===== config.mk =====
export PLATFORM = asap7
export DESIGN_NAME = reg_page_display
export DESIGN_NICKNAME = d
export VERILOG_FILES = /design/src/rtl/reg_page_display.sv
export SDC_FILE = /design/constraint.sdc
export NUM_CORES = 1
export LEC_CHECK = 0
export BUFFER_PORTS_ARGS = -buffer_cell BUFx4_ASAP7_75t_R
export CORE_MARGIN = 1
export CORE_UTILIZATION = 45
export CORNER = TC
export CTS_CLUSTER_SIZE = 12
export DETAILED_ROUTE_END_ITERATION = 8
export PLACE_DENSITY = 0.72
export RECOVER_POWER = 25
export SETUP_SLACK_MARGIN = 20.0
export SKIP_LAST_GASP = 1
export SLEW_MARGIN = 0
export SYNTH_ARGS = -nofsm -noshare
export SYNTH_HDL_FRONTEND = slang
export SYNTH_SLANG_ARGS = --single-unit
export TNS_END_PERCENT = 30

===== constraint.sdc =====
# times in ps, capacitances in fF
create_clock -name clock -period 1000 [get_ports clock]
set_clock_uncertainty 10 [all_clocks]
set_input_delay 200 -clock clock [delete_from_list [all_inputs] [get_ports clock]]
set_output_delay 200 -clock clock [all_outputs]
set_load 2 [all_outputs]

===== src/rtl/reg_page_display.sv =====
// reg_page_display: shows one pair of the core's 16-bit register taps as eight
// hex digits on a time-multiplexed, active-low seven-segment bank.
// A snapshot of the selected pair is taken at every frame start, so the
// display never tears. The page is either chosen by page_sel or rotated
// automatically every AUTO_PAGE_FRAMES frames.
// Optional build macro: LEADING_ZERO_BLANK_EN blanks the leading zero nibbles
// of each register. Nibble [3:0] always stays lit.
module reg_page_display #(
    parameter int SCAN_DIV         = 1024,
    parameter int AUTO_PAGE_FRAMES = 256
) (
    input  logic        clock,
    input  logic        reset,
    input  logic [15:0] r0,
    input  logic [15:0] r1,
    input  logic [15:0] r2,
    input  logic [15:0] r3,
    input  logic [15:0] r4,
    input  logic [15:0] r5,
    input  logic [15:0] r6,
    input  logic [15:0] r7,
    input  logic [1:0]  page_sel,
    input  logic        auto_page,
    output logic [6:0]  seg,
    output logic        dp,
    output logic [7:0]  digit_en,
    output logic [1:0]  cur_page,
    output logic        frame_tick
);

    localparam int DIV_W  = $clog2(SCAN_DIV);
    localparam int FCNT_W = (AUTO_PAGE_FRAMES > 1) ? $clog2(AUTO_PAGE_FRAMES) : 1;
    localparam logic [DIV_W-1:0]  DIV_LAST  = DIV_W'(SCAN_DIV - 1);
    localparam logic [FCNT_W-1:0] FCNT_LAST = FCNT_W'(AUTO_PAGE_FRAMES - 1);

    // PRIME: waiting for the first snapshot after reset; SCAN: normal scanning
    typedef enum logic {ST_PRIME, ST_SCAN} state_t;

    state_t              state;
    state_t              state_nxt;
    logic [DIV_W-1:0]    div_cnt;
    logic [2:0]          digit_idx;
    logic [FCNT_W-1:0]   frame_cnt;
    logic [FCNT_W-1:0]   fcnt_nxt;
    logic [1:0]          page_nxt;
    logic                load_snap;
    logic [15:0]         even_q;
    logic [15:0]         odd_q;
    logic [7:0][15:0]    taps;
    logic                div_last;
    logic                frame_end;
    logic [15:0]         src;
    logic [1:0]          nib_pos;
    logic [3:0]          nib;
    logic                blank;

    // Taps gathered into one packed array so a page selects index {page, lsb}
    assign taps = {r7, r6, r5, r4, r3, r2, r1, r0};

    assign div_last  = (div_cnt == DIV_LAST);
    assign frame_end = div_last && (digit_idx == 3'd7);

    // Hex nibble to active-low {g,f,e,d,c,b,a}
    function automatic logic [6:0] hex_glyph(input logic [3:0] n);
        logic [6:0] g;
        case (n)
            4'h0: g = 7'h40;
            4'h1: g = 7'h79;
            4'h2: g = 7'h24;
            4'h3: g = 7'h30;
            4'h4: g = 7'h19;
            4'h5: g = 7'h12;
            4'h6: g = 7'h02;
            4'h7: g = 7'h78;
            4'h8: g = 7'h00;
            4'h9: g = 7'h10;
            4'hA: g = 7'h08;
            4'hB: g = 7'h03;
            4'hC: g = 7'h46;
            4'hD: g = 7'h21;
            4'hE: g = 7'h06;
            default: g = 7'h0E;
        endcase
        return g;
    endfunction

    // State register for the priming FSM
    always_ff @(posedge clock) begin
        if (reset) state <= ST_PRIME;
        else       state <= state_nxt;
    end

    // Next state plus page / frame-count decisions at priming and frame ends
    always_comb begin
        state_nxt = state;
        load_snap = 1'b0;
        page_nxt  = cur_page;
        fcnt_nxt  = frame_cnt;
        case (state)
            ST_PRIME: begin
                state_nxt = ST_SCAN;
                load_snap = 1'b1;
                page_nxt  = auto_page ? 2'd0 : page_sel;
                fcnt_nxt  = '0;
            end
            default: begin
                if (frame_end) begin
                    load_snap = 1'b1;
                    if (auto_page) begin
                        if (frame_cnt == FCNT_LAST) begin
                            fcnt_nxt = '0;
                            page_nxt = cur_page + 2'd1;
                        end else begin
                            fcnt_nxt = frame_cnt + FCNT_W'(1);
                        end
                    end else begin
                        page_nxt = page_sel;
                        fcnt_nxt = '0;
                    end
                end
            end
        endcase
    end

    // Scan counters, page register and frame-coherent snapshot
    always_ff @(posedge clock) begin
        if (reset) begin
            div_cnt    <= '0;
            digit_idx  <= 3'd0;
            frame_cnt  <= '0;
            cur_page   <= 2'd0;
            frame_tick <= 1'b0;
            even_q     <= 16'h0000;
            odd_q      <= 16'h0000;
        end else begin
            cur_page   <= page_nxt;
            frame_cnt  <= fcnt_nxt;
            frame_tick <= load_snap;
            if (load_snap) begin
                even_q <= taps[{page_nxt, 1'b0}];
                odd_q  <= taps[{page_nxt, 1'b1}];
            end
            // counters hold at zero during priming so scanning starts at digit 0
            if (state == ST_SCAN) begin
                div_cnt <= div_last ? '0 : div_cnt + DIV_W'(1);
                if (div_last) digit_idx <= digit_idx + 3'd1;
            end
        end
    end

    // Nibble selection: low four digits show the odd register, high four the even
    always_comb begin
        src     = digit_idx[2] ? even_q : odd_q;
        nib_pos = digit_idx[1:0];
        nib     = src[{nib_pos, 2'b00} +: 4];
`ifdef LEADING_ZERO_BLANK_EN
        blank   = (nib_pos != 2'd0) && ((src >> {nib_pos, 2'b00}) == 16'h0000);
`else
        blank   = 1'b0;
`endif
    end

    // Registered display drive, one cycle behind digit_idx and the snapshot
    always_ff @(posedge clock) begin
        if (reset || state != ST_SCAN) begin
            seg      <= 7'h7F;
            dp       <= 1'b1;
            digit_en <= 8'hFF;
        end else begin
            seg      <= blank ? 7'h7F : hex_glyph(nib);
            dp       <= (digit_idx != 3'd4);
            digit_en <= 8'hFF ^ (8'd1 << digit_idx);
        end
    end

endmodule

[Yosys cells after proc, flatten, opt, wreduce, memory -nomap -nowiden]
Memories as Yosys holds them, arrays and structs flattened. A register that Yosys moved wholly into a read port is not among the register bits.
Index checks and enable logic that the tools add are counted.
Word-level totals
  bits in registers: 66
  ROM bits: 112
  bits of input ports: 133
  output and inout bits: 19
  logic and storage cells: 45
  memories kept: 1
Operators by class
  $add $sub $neg: 4
  magnitude comparators: 2
  eq/ne operators: 4
  shifts and indexed selects: 2
  mux-type cells: 16
  bitwise operators: 2
  reduce and logical (&&, ||, !) cells: 4
Memories
  (name not given): words 16, width 7, read ports 1, clocked after memory_dff 1, write ports 0, RTL line 66  | case (n)
Operator list (number)
  $bmux 16 s2: 2
  $mux 16: 3
  $mux 8: 2
  $shiftx 16x5->4: 1
  $add 10x1->10 const B: 1
  $eq 10x10->1 const B: 1
  $mux 10: 1
  $mux 2: 5
  $add 8x1->8 const B: 1
  $eq 8x8->1 const B: 1
  $lt 3x4->1 const B: 2
  $not 8->8: 1
  $shl 1x3->8 const A: 1
  $add 3x1->3 const B: 1
  $eq 3x3->1 const B: 1
  $mux 1: 3
  $ne 3x3->1 const B: 1
  $add 2x1->2 const B: 1
  $reduce_and 2->1: 1
  $reduce_or 2->1: 1
  $logic_and 1x1->1: 1
  $logic_or 1x1->1: 1
  $not 1->1: 1

[Logic depth before layout (Yosys ltp)]
Gate-level depths: netlist of the first run.
  depth after elaboration: 7
  depth in mapped cells: 10
  mapped depth without buffers: 7

[Least setup slack after synthesis of the first run]
Ideal clock, no wire load.
  path type: input to register
  from: input auto_page
  to: register even_q[0]
  setup time: 20.1 ps
  data arrival time: 409.7 ps
  data required time: 969.9 ps
  path slack: 560.2 ps
  stages: 8
  path buffers: 2
  cells stage by stage: OR4x1 OAI22x1 AO211x2 BUFx6f BUFx4f NAND2x1 AO32x1 OAI22x1
Between the ends
  word-level cells in the longest chain between the ends: 5
  elaborated cells on any way between the ends: 6
  classes of those cells: mux (6)
RTL lines
  start, declared: RTL line 23  | input logic auto_page,
  $mux 2: RTL line 109  | if (auto_page) begin
  $mux 2: RTL line 107  | if (frame_end) begin
  $mux 2 (*): RTL line 99  | case (state)
  $bmux 16 s2 (*): RTL line 140  | even_q <= taps[{page_nxt, 1'b0}];
  $mux 16 (implied by the code) (*): RTL line 140
  end signal, assigned: RTL line 140
  end, declared: RTL line 47  | logic [15:0] even_q;
Every way passes the cells marked *; elsewhere a longest branch is shown, timed or not. The select of a mux whose other input is x is not followed.
A chain may end at the register's enable or synchronous reset.

[Worst setup path in the final report of the first run]
  from: input auto_page
  to: register odd_q[3]
Between the ends
  word-level cells in the longest chain between the ends: 5
  elaborated cells on any way between the ends: 6
  classes of those cells: mux (6)
RTL lines
  $mux 2: RTL line 109
  $mux 2: RTL line 107
  $mux 2 (*): RTL line 99
  $bmux 16 s2 (*): RTL line 141  | odd_q <= taps[{page_nxt, 1'b1}];
  $mux 16 (implied by the code) (*): RTL line 141
  end signal, assigned: RTL line 141
  end, declared: RTL line 48  | logic [15:0] odd_q;
Marked as above.

==> results.py, run 1 <==
metrics = {
    "min_path": {
        "min-delay-start": "even_q[3]",
        "whs_path_depth": 1,
        "min_path_type": "reg -> reg",
        "min_to": "even_q[3]",
    },
    "synthesis": {
        "synth_comb_area_leader": "compound AO/OA/AOI/OAI gates",
        "synth.most_common_cell": "NAND2x1",
        "synth-compound-area-share_pct": 28.61,
        "synth_top_area_share_pct": 32.21,
        "synth_nets": 652,
        "yosysWarnings": 1,
        "ys_top_cells_by_count": "125 x NAND2x1, 72 x DFFHQNx1, 41 x INVx1",
        "synth_seq_cells": 72,
        "seq_area_frac_synth_pct": 32.21,
        "synth_xor_area_share_pct": 2.237,
        "synth_cell_type_count": 30,
        "yosysTopAreaCell": "DFFHQNx1",
        "synthCells": 519,
        "synthSimpleGateAreaFrac_pct": 28.34,
        "synth_fa_ha_area_share_pct": 0,
        "async_flop_share_pct": 0,
        "syn_area_um2": 65.17,
        "synth_area_leaders": "DFFHQNx1 32%, NAND2x1 17%, OAI22x1 7.4%, AO32x1 5.9%, AOI21x1 5.7%",
        "synth.avg_cell_area_um2": 0.1256,
        "ys.flop_type": "DFFHQNx1",
    },
    "worst_setup_path": {
        "worstReg2RegStart": "digit_idx[1]",
        "r2r_cells": 8,
        "critPathMaxFanout": 37,
        "crit_arrival_ps": 588,
        "crit_type": "in -> reg",
        "cp.required_ps": 1033,
        "rr_endpoint": "odd_q[3]",
        "r2r_setup_slack_ps": 477,
        "critical_path.endpoint_type": "register",
        "crit_path_start_kind": "input port",
    },
    "place": {
        "place_area_um2": 79.85,
        "routabilityCongestion": 0.5301,
        "dpl_worst_slack_ps": 397.8,
        "port_buffers": 151,
        "dp_hpwl_um": 1133,
        "dp.cells": 721,
    },
    "clocking": {
        "cts.sinks": 72,
        "cts_buffer_depth": 2,
        "clk_latency_ps": 63,
        "hold_buffers": 0,
        "cts_resized": 0,
        "cts_tree": "built",
        "cts_root_buffer": "BUFx4",
        "path_clk_slew_ps": 24,
        "cts_buffers": 9,
        "cts_setup_buffers": 0,
        "cts_max_level": 3,
    },
    "global_route": {
        "globalRouteOverflowTotal": 0,
        "grt_pass1_vias": 5062,
        "grt_pass1_wl_um": 2285,
        "grt_use_total_pct": 8.971,
        "grt_max_degree": 65,
    },
    "finish": {
        "stdcell_count": 737,
        "area_growth_pct": 26.51,
        "n_antenna_cell": 0,
        "multi_input_area_um2": 38.59,
        "fill_cells": 762,
        "fin_area_um2": 82.45,
        "nets": 777,
        "finish.utilization_pct": 57.89,
        "seqCellArea_um2": 21.00,
        "drive_gt1_share_pct": 35.75,
    },
    "drt": {
        "drt_iter0_drc": 132,
        "remaining_drc_errors": 0,
        "ant_nets": 0,
        "dr_wl_m4_um": 136,
        "routed-via-count": 5151,
        "routed-wl-m3_um": 661,
        "wl_um": 1413,
        "drt_first_pass_iters": 3,
        "vias_per_cell": 6.989,
        "m2_length_um": 504,
        "wl_per_cell_um": 1.917,
        "topRoutingLayerUsed": "M5",
    },
    "die": {
        "die_w_um": 14.03,
        "fp-row-count": 44,
        "die_h_um": 14.03,
        "io_pins": 152,
        "core_um2": 142.4,
        "die_area_um2": 197.0,
        "start_util_pct": 45.76,
    },
    "timing": {
        "hold_viol": 0,
        "max_slew_margin_pct": 26.88,
        "fin_tns_setup_ps": 0,
        "fmax_mhz": 1801,
        "setup_viol": 0,
        "layout_setup_ws_ps": 444.9,
        "drv_slew": 0,
        "layout_min_cycle_time_ps": 555.1,
        "period_share_pct": 55.51,
        "worst_slew_pin_slew_ps": 234.0,
        "rsz0062_at_grt": "false",
        "timing.hold.ws_ps": 42.40,
    },
    "pwr": {
        "power_mw": 0.2262,
        "p_per_area_nw_per_um2": 2743,
        "peakVddDrop_mv": 1.013,
        "p_leak_nw": 71.87,
    },
    "run": {
        "drv_cap": 0,
    },
    "status": {
        "outcome": "finished clean",
    },
}
==> placed cells by master (no fill, tap or decap), types with 17 or more instances in the layout <==
| cell | count |
|---|---|
| INVx1 | 41 |
| AND2x2 | 18 |
| DFFHQNx1 | 72 |
| BUFx4 | 160 |
| AOI21x1 | 32 |
| OR3x1 | 21 |
| OA211x2 | 17 |
| NAND2x1 | 125 |
| OAI22x1 | 33 |
| AO32x1 | 33 |
==> layout make-up <==
type	instances	area share (%)
Multi-Input combinational cell	364	46.81
Sequential cell	72	25.46
Timing Repair Buffer	156	19.27
Tap cell	88	3.112
Clock buffer	13	2.847
Inverter	41	2.175
Clock inverter	3	0.3183
==> cell families after synthesis <==
group / Yosys count
XOR/XNOR: 9
buffers and inverters: 83
flip-flops: 72
AO/OA/AOI/OAI: 147
AND/OR/NAND/NOR: 208
==> where the power goes <==
group          leakage [nW]  internal (mW)  total (mW)  switching (mW)
logic                  52.2         0.0280      0.0509          0.0228
registers              16.0         0.0900      0.0937         0.00361
clock network          3.67         0.0492      0.0816          0.0324
total                  71.9          0.167       0.226          0.0588
==> worst max-delay path, cell delays in order <==
cell and delay, ps:
BUFx4 27, OR4x1 46, OAI22x1 28, AO211x2 87, BUFx3 91, AOI21x1 20, AO32x1 42, OAI22x1 16
==> how the worst max path moves through the flow <==
stage               startpoint   endpoint  slack (ps)  depth (start not counted)
floorplan            auto_page  even_q[0]         560                          8
CTS                  auto_page   odd_q[3]         459                          8
detailed placement   auto_page   odd_q[4]         398                          8
finish               auto_page   odd_q[3]         445                          8
global placement     auto_page  odd_q[14]         406                          8
global route         auto_page   odd_q[4]         442                          8
==> routing by layer <==
metal | global-route usage, % | up-vias
M7 | 0 | -
M6 | 0 | 0
M5 | 5.115 | 0
M4 | 3.253 | 99
M3 | 17.00 | 309
M2 | 18.73 | 2677
M1 | - | 2066
==> flip-flops by register name, summed over array words and instances, names as in the netlist <==
register / flops
state: 1
seg: 7
frame_cnt: 8
digit_idx: 3
even_q: 16
odd_q: 16
frame_tick: 1
div_cnt: 10
cur_page: 2
digit_en: 8
Note: power is estimated with default switching activity, not from simulation.
==> inputs of run 2 (changes only) <==
ABC_AREA = 1   (was unset)
clock period = 490 ps   (was 1000 ps; I/O delays follow)
==> run 2 against run 1 <==
Net effect:
- sequential power grew 100%
- register-to-register slack lost 430 ps
- largest power group unchanged
- combinational power rose to 2.7 times the previous value
- cell count up 19%
==> results.py, run 2 <==
metrics = {
    "drt": {
        "remaining_drc_errors": 0,
        "topRoutingLayerUsed": "M5",
        "drt_iter0_drc": 113,
        "routed-wl-m3_um": 831,
        "vias_per_cell": 6.926,
        "wl_um": 1715,
        "m2_length_um": 637,
        "wl_per_cell_um": 1.960,
        "ant_nets": 0,
        "dr_wl_m4_um": 151,
        "routed-via-count": 6060,
        "drt_first_pass_iters": 3,
    },
    "place": {
        "port_buffers": 151,
        "routabilityCongestion": 0.5655,
        "dp.cells": 860,
        "dpl_worst_slack_ps": 61.24,
        "dp_hpwl_um": 1388,
    },
    "finish": {
        "drive_gt1_share_pct": 26.51,
        "area_growth_pct": 19.82,
        "final_cell_mix": "159 x BUFx4, 122 x AOI21x1, 78 x OAI21x1, 72 x DFFHQNx1, 65 x NAND3x1",
        "n_antenna_cell": 0,
        "final_common_cell": "BUFx4",
        "nets": 906,
        "reg_top3": "even_q (16), odd_q (16), div_cnt (10)",
        "stdcell_count": 875,
    },
    "synthesis": {
        "syn_area_um2": 81.42,
        "async_flop_share_pct": 0,
        "synth_seq_cells": 72,
        "synth_nets": 786,
        "synth_top_area_share_pct": 25.79,
        "synth_cell_type_count": 25,
        "ys.flop_type": "DFFHQNx1",
        "synth.avg_cell_area_um2": 0.1247,
        "yosysTopAreaCell": "DFFHQNx1",
        "synthCells": 653,
        "synth.most_common_cell": "AOI21x1",
        "yosysWarnings": 1,
        "synth_area_leaders": "DFFHQNx1 26%, AOI21x1 17%, NAND3x1 13%, OAI21x1 11%, AO21x1 6.4%",
        "seq_area_frac_synth_pct": 25.79,
        "ys_top_cells_by_count": "122 x AOI21x1, 78 x OAI21x1, 72 x DFFHQNx1",
    },
    "timing": {
        "fmax_mhz": 2277,
        "max_slew_margin_pct": 27.37,
        "period_share_pct": 89.64,
        "worst_slew_pin_slew_ps": 232.4,
        "fin_tns_setup_ps": 0,
        "layout_min_cycle_time_ps": 439.2,
        "layout_setup_ws_ps": 50.78,
        "rsz0062_at_grt": "false",
        "hold_viol": 0,
        "setup_viol": 0,
        "drv_slew": 0,
    },
    "die": {
        "io_pins": 152,
        "fp-row-count": 49,
        "core_um2": 177.2,
        "die_w_um": 15.45,
        "die_h_um": 15.45,
        "die_area_um2": 238.7,
        "start_util_pct": 45.95,
    },
    "worst_setup_path": {
        "cpLargestDelayFamily": "simple AND/OR/NAND/NOR gates",
        "critPathMaxFanout": 33,
        "crit_chain": "NOR2x2 -> NAND2x2 -> NOR2x2 -> AO21x2 -> INVx4 -> NAND2x1 -> BUFx3 -> NAND3x1 -> AOI21x1 -> NOR2x1 -> AOI21x1",
        "critical_path.endpoint_type": "register",
        "crit_type": "reg -> reg",
        "cp_num_buf_inv": 2,
        "crit_path_start_kind": "register",
        "worst_path_max_delay_cell": "DFFHQNx1",
        "critPathMaxStageDelay_ps": 84,
        "cp.required_ps": 534,
        "crit_arrival_ps": 483,
    },
    "global_route": {
        "grt_use_total_pct": 8.932,
        "grt_pass1_wl_um": 2826,
        "grt_max_degree": 65,
        "globalRouteOverflowTotal": 0,
        "grt_pass1_vias": 5930,
    },
    "pwr": {
        "p_per_area_nw_per_um2": 4422,
        "peakVddDrop_mv": 1.297,
        "p_leak_nw": 79.54,
        "power_mw": 0.4314,
    },
    "run": {
        "drv_cap": 0,
    },
    "clocking": {
        "clk_latency_ps": 63,
        "cts_resized": 0,
        "cts_tree": "built",
        "cts_buffer_depth": 2,
        "cts_setup_buffers": 0,
        "cts_buffers": 9,
        "hold_buffers": 0,
        "cts.sinks": 72,
        "cts_root_buffer": "BUFx4",
        "path_clk_slew_ps": 23,
        "cts_max_level": 3,
    },
    "min_path": {
        "min_path_type": "reg -> reg",
    },
    "status": {
        "outcome": "finished clean",
    },
}
==> run 2: cell count changes in the layout (fill, tap and decap cells not counted), moves of 12 or more <==
cell | before | now
AO21x1 | 9 | 59
AOI21x1 | 32 | 122
NOR2x1 | 12 | 58
AND2x2 | 18 | 6
OAI21x1 | 6 | 78
OA211x2 | 17 | 3
OAI22x1 | 33 | 0
NAND3x1 | 0 | 65
NAND2x1 | 125 | 35
AO32x1 | 33 | 0
==> run 2: stage by stage <==
step | utilization, % | cell area [um^2] | hold slack (ps)
after global routing | 55.06 | 97.55 | 45.93
after CTS | 55.08 | 97.58 | 45.04
after global placement | 54.21 | 96.05 | 43.45
after floorplan | - | 81.41 | 42.29
final | 55.06 | 97.55 | 44.45
after detailed placement | 54.21 | 96.05 | 45.10
==> run 2: kinds of logic (layout without fill, tap and decap cells) <==
| kind of cell | after synthesis | count (layout) | share of synthesized area, % |
|---|---|---|---|
| simple gates | 204 | 204 | 28.30 |
| flops | 72 | 72 | 25.79 |
| buf+inv | 108 | 232 | 9.545 |
| compound gates | 269 | 269 | 36.37 |
==> run 2: final cells by class <==
class                      instances  area, um^2
timing repair buffer             166       17.22
inverter                          51       2.289
multi-input combinational        473       52.66
sequential                        72       21.00
clock inverter                     2      0.1458
tap                               98       2.858
fill                             962       79.62
clock buffer                      13       1.385
==> run 2: layer usage <==
metal,vias to the layer above,track usage (%)
M7,-,0
M6,0,0
M5,0,3.575
M4,90,2.983
M3,321,17.62
M2,3185,19.35
M1,2464,-
==> run 2: final timing paths <==
path / startpoint / endpoint / slack (ps) / cells past startpoint
hold / removal: div_cnt[7] / div_cnt[7] / 44 / 1
setup reg to reg: digit_idx[0] / even_q[8] / 51 / 11
hold reg to reg: div_cnt[7] / div_cnt[7] / 44 / 1
setup / recovery: digit_idx[0] / even_q[8] / 51 / 11
==> run 2: power by group <==
part / switching (mW) / internal [mW]
Sequential: 0.00539 / 0.182
Clock: 0.0594 / 0.0494
Combinational: 0.0754 / 0.0593
==> inputs of run 3 (changes only) <==
--- a/config.mk
+++ b/config.mk
@@ -13,4 +13,5 @@
 export CTS_CLUSTER_SIZE = 12
 export DETAILED_ROUTE_END_ITERATION = 8
+export GPL_TIMING_DRIVEN = 0
 export PLACE_DENSITY = 0.72
 export RECOVER_POWER = 25
@@ -21,3 +22,2 @@
 export SYNTH_HDL_FRONTEND = slang
 export SYNTH_SLANG_ARGS = --single-unit
-export TNS_END_PERCENT = 30
==> constraint.sdc (replaced) <==
# times in ps, capacitances in fF
create_clock -name clock -period 490 [get_ports clock]
set_clock_uncertainty 10 [all_clocks]
set_input_delay 49 -clock clock [delete_from_list [all_inputs] [get_ports clock]]
set_output_delay 49 -clock clock [all_outputs]
set_load 2 [all_outputs]
==> run 3 against run 2 <==
Net effect:
- register-to-register slack gained 58 ps
- fmax is 15% higher
- non-clock buffer count increased by 42
- hold slack lost 25 ps
- design area rose by 3.6%
- critical endpoint is now odd_q[0]
- global-route usage grew 0.34 points
- total power barely moved
- sequential share of layout area fell by 0.75 points
- wire length is 4.7% higher
- largest power group unchanged
- clock-buffer cell count down 1
- cell count rose by 4.8%
- sequential cell count did not move
==> results.py, run 3 (synthesized netlist as in run 2, its figures left out) <==
metrics = {
    "die": {
        "io_pins": 152,
        "die_area_um2": 238.7,
        "fp-row-count": 49,
        "start_util_pct": 45.95,
        "core_um2": 177.2,
        "die_w_um": 15.45,
        "die_h_um": 15.45,
    },
    "timing": {
        "rsz0062_at_grt": "false",
        "layout_setup_ws_ps": 109.0,
        "hold_viol": 0,
        "period_share_pct": 77.75,
        "max_slew_margin_pct": 76.97,
        "setup_viol": 0,
        "timing.hold.ws_ps": 19.33,
        "fmax_mhz": 2625,
        "layout_min_cycle_time_ps": 381.0,
        "fin_tns_setup_ps": 0,
        "drv_slew": 0,
        "worst_slew_pin_slew_ps": 73.69,
    },
    "drt": {
        "remaining_drc_errors": 0,
        "routed-via-count": 6142,
        "vias_per_cell": 6.698,
        "ant_nets": 0,
        "wl_per_cell_um": 1.957,
        "drt_first_pass_iters": 3,
        "wl_um": 1795,
        "drt_iter0_drc": 101,
    },
    "worst_setup_path": {
        "crit_type": "reg -> reg",
        "cp_num_cells": 12,
        "critPathMaxFanout": 10,
        "crit_path_start_kind": "register",
        "rr_endpoint": "odd_q[0]",
        "critPathMaxStageDelay_ps": 71,
        "cpLargestDelayFamily": "simple AND/OR/NAND/NOR gates",
        "cp.required_ps": 529,
        "r2r_cells": 12,
        "crit_chain": "NOR2x1 -> NAND2x1 -> NOR2x1 -> NAND2x2 -> AOI21x1 -> OAI21x1 -> BUFx4f -> BUFx3 -> NAND3x1 -> AOI21x1 -> NOR2x1 -> AOI21x1",
        "worstReg2RegStart": "div_cnt[1]",
        "cp_num_buf_inv": 2,
        "r2r_setup_slack_ps": 109,
        "worst_path_max_delay_cell": "DFFHQNx1",
        "crit_arrival_ps": 420,
        "critical_path.endpoint_type": "register",
    },
    "global_route": {
        "grt_pass1_wl_um": 2918,
        "grt_pass1_vias": 6239,
        "grt_max_degree": 12,
        "grt_use_total_pct": 9.274,
        "globalRouteOverflowTotal": 0,
    },
    "place": {
        "dp.cells": 902,
        "place_area_um2": 99.68,
        "dp_hpwl_um": 1540,
        "dpl_worst_slack_ps": 108.8,
        "routabilityCongestion": 0.5916,
        "port_buffers": 151,
    },
    "finish": {
        "area_growth_pct": 24.16,
        "reg_top3": "even_q (16), odd_q (16), div_cnt (10)",
        "drive_gt1_share_pct": 30.16,
        "final_common_cell": "BUFx4",
        "nets": 948,
        "fin_area_um2": 101.1,
        "final_cell_mix": "160 x BUFx4, 122 x AOI21x1, 78 x OAI21x1, 72 x DFFHQNx1, 65 x NAND3x1",
        "finish.utilization_pct": 57.05,
        "stdcell_count": 917,
        "n_antenna_cell": 0,
    },
    "clocking": {
        "cts.sinks": 72,
        "cts_buffers": 9,
        "cts_setup_buffers": 0,
        "cts_tree": "built",
        "cts_resized": 0,
        "hold_buffers": 0,
        "clk_latency_ps": 64,
        "cts_max_level": 3,
        "cts_buffer_depth": 2,
        "path_clk_slew_ps": 21,
        "cts_root_buffer": "BUFx4",
    },
    "min_path": {
        "min_to": "seg[1]",
        "whs_path_depth": 3,
        "min-delay-start": "reset",
        "min_path_type": "in -> reg",
    },
    "pwr": {
        "power_mw": 0.4313,
        "peakVddDrop_mv": 1.164,
        "p_per_area_nw_per_um2": 4267,
        "p_leak_nw": 84.69,
    },
    "run": {
        "drv_cap": 0,
    },
    "status": {
        "outcome": "finished clean",
    },
}
run 3: area by class of cell:
type                    count  area, um^2
fillers                   941       76.09
multi-input cells         473       52.65
flip-flops and latches     72       21.00
repair buffers            151       15.41
plain buffers              57       5.482
well taps                  98       2.858
inverters                  51       2.289
clock buffers              12       1.181
clock inverters             3      0.2187
run 3: power breakdown:
part / switching, mW / leakage (nW) / internal, mW
Sequential: 0.00584 / 16.0 / 0.182
Combinational: 0.0776 / 67.1 / 0.0634
Clock: 0.0589 / 1.58 / 0.0431
run 3: routing by layer:
metal  GRT usage, %  routed length [um]  vias up
M1                -                   -     2548
M2            19.96                 682     3211
M3            18.46                 868      296
M4            3.049                 140       87
M5            3.694                 104        0
M6                0                   0        0
M7                0                   0        -
run 3: worst register-to-register path, stage by stage, from the launching register on:
cell	delay, ps
DFFHQNx1	71
NOR2x1	23
NAND2x1	21
NOR2x1	27
NAND2x2	31
AOI21x1	20
OAI21x1	22
BUFx4f	34
BUFx3	44
NAND3x1	21
AOI21x1	18
NOR2x1	14
AOI21x1	13
run 3: worst max path at each step:
stage / from / to / slack (ps)
2_1_floorplan: div_cnt[1] / even_q[0] / 148
5_1_grt: div_cnt[1] / odd_q[0] / 95
3_3_place_gp: div_cnt[1] / even_q[7] / 115
3_5_place_dp: div_cnt[1] / odd_q[0] / 109
6_report: div_cnt[1] / odd_q[0] / 109
4_1_cts: div_cnt[1] / odd_q[0] / 110
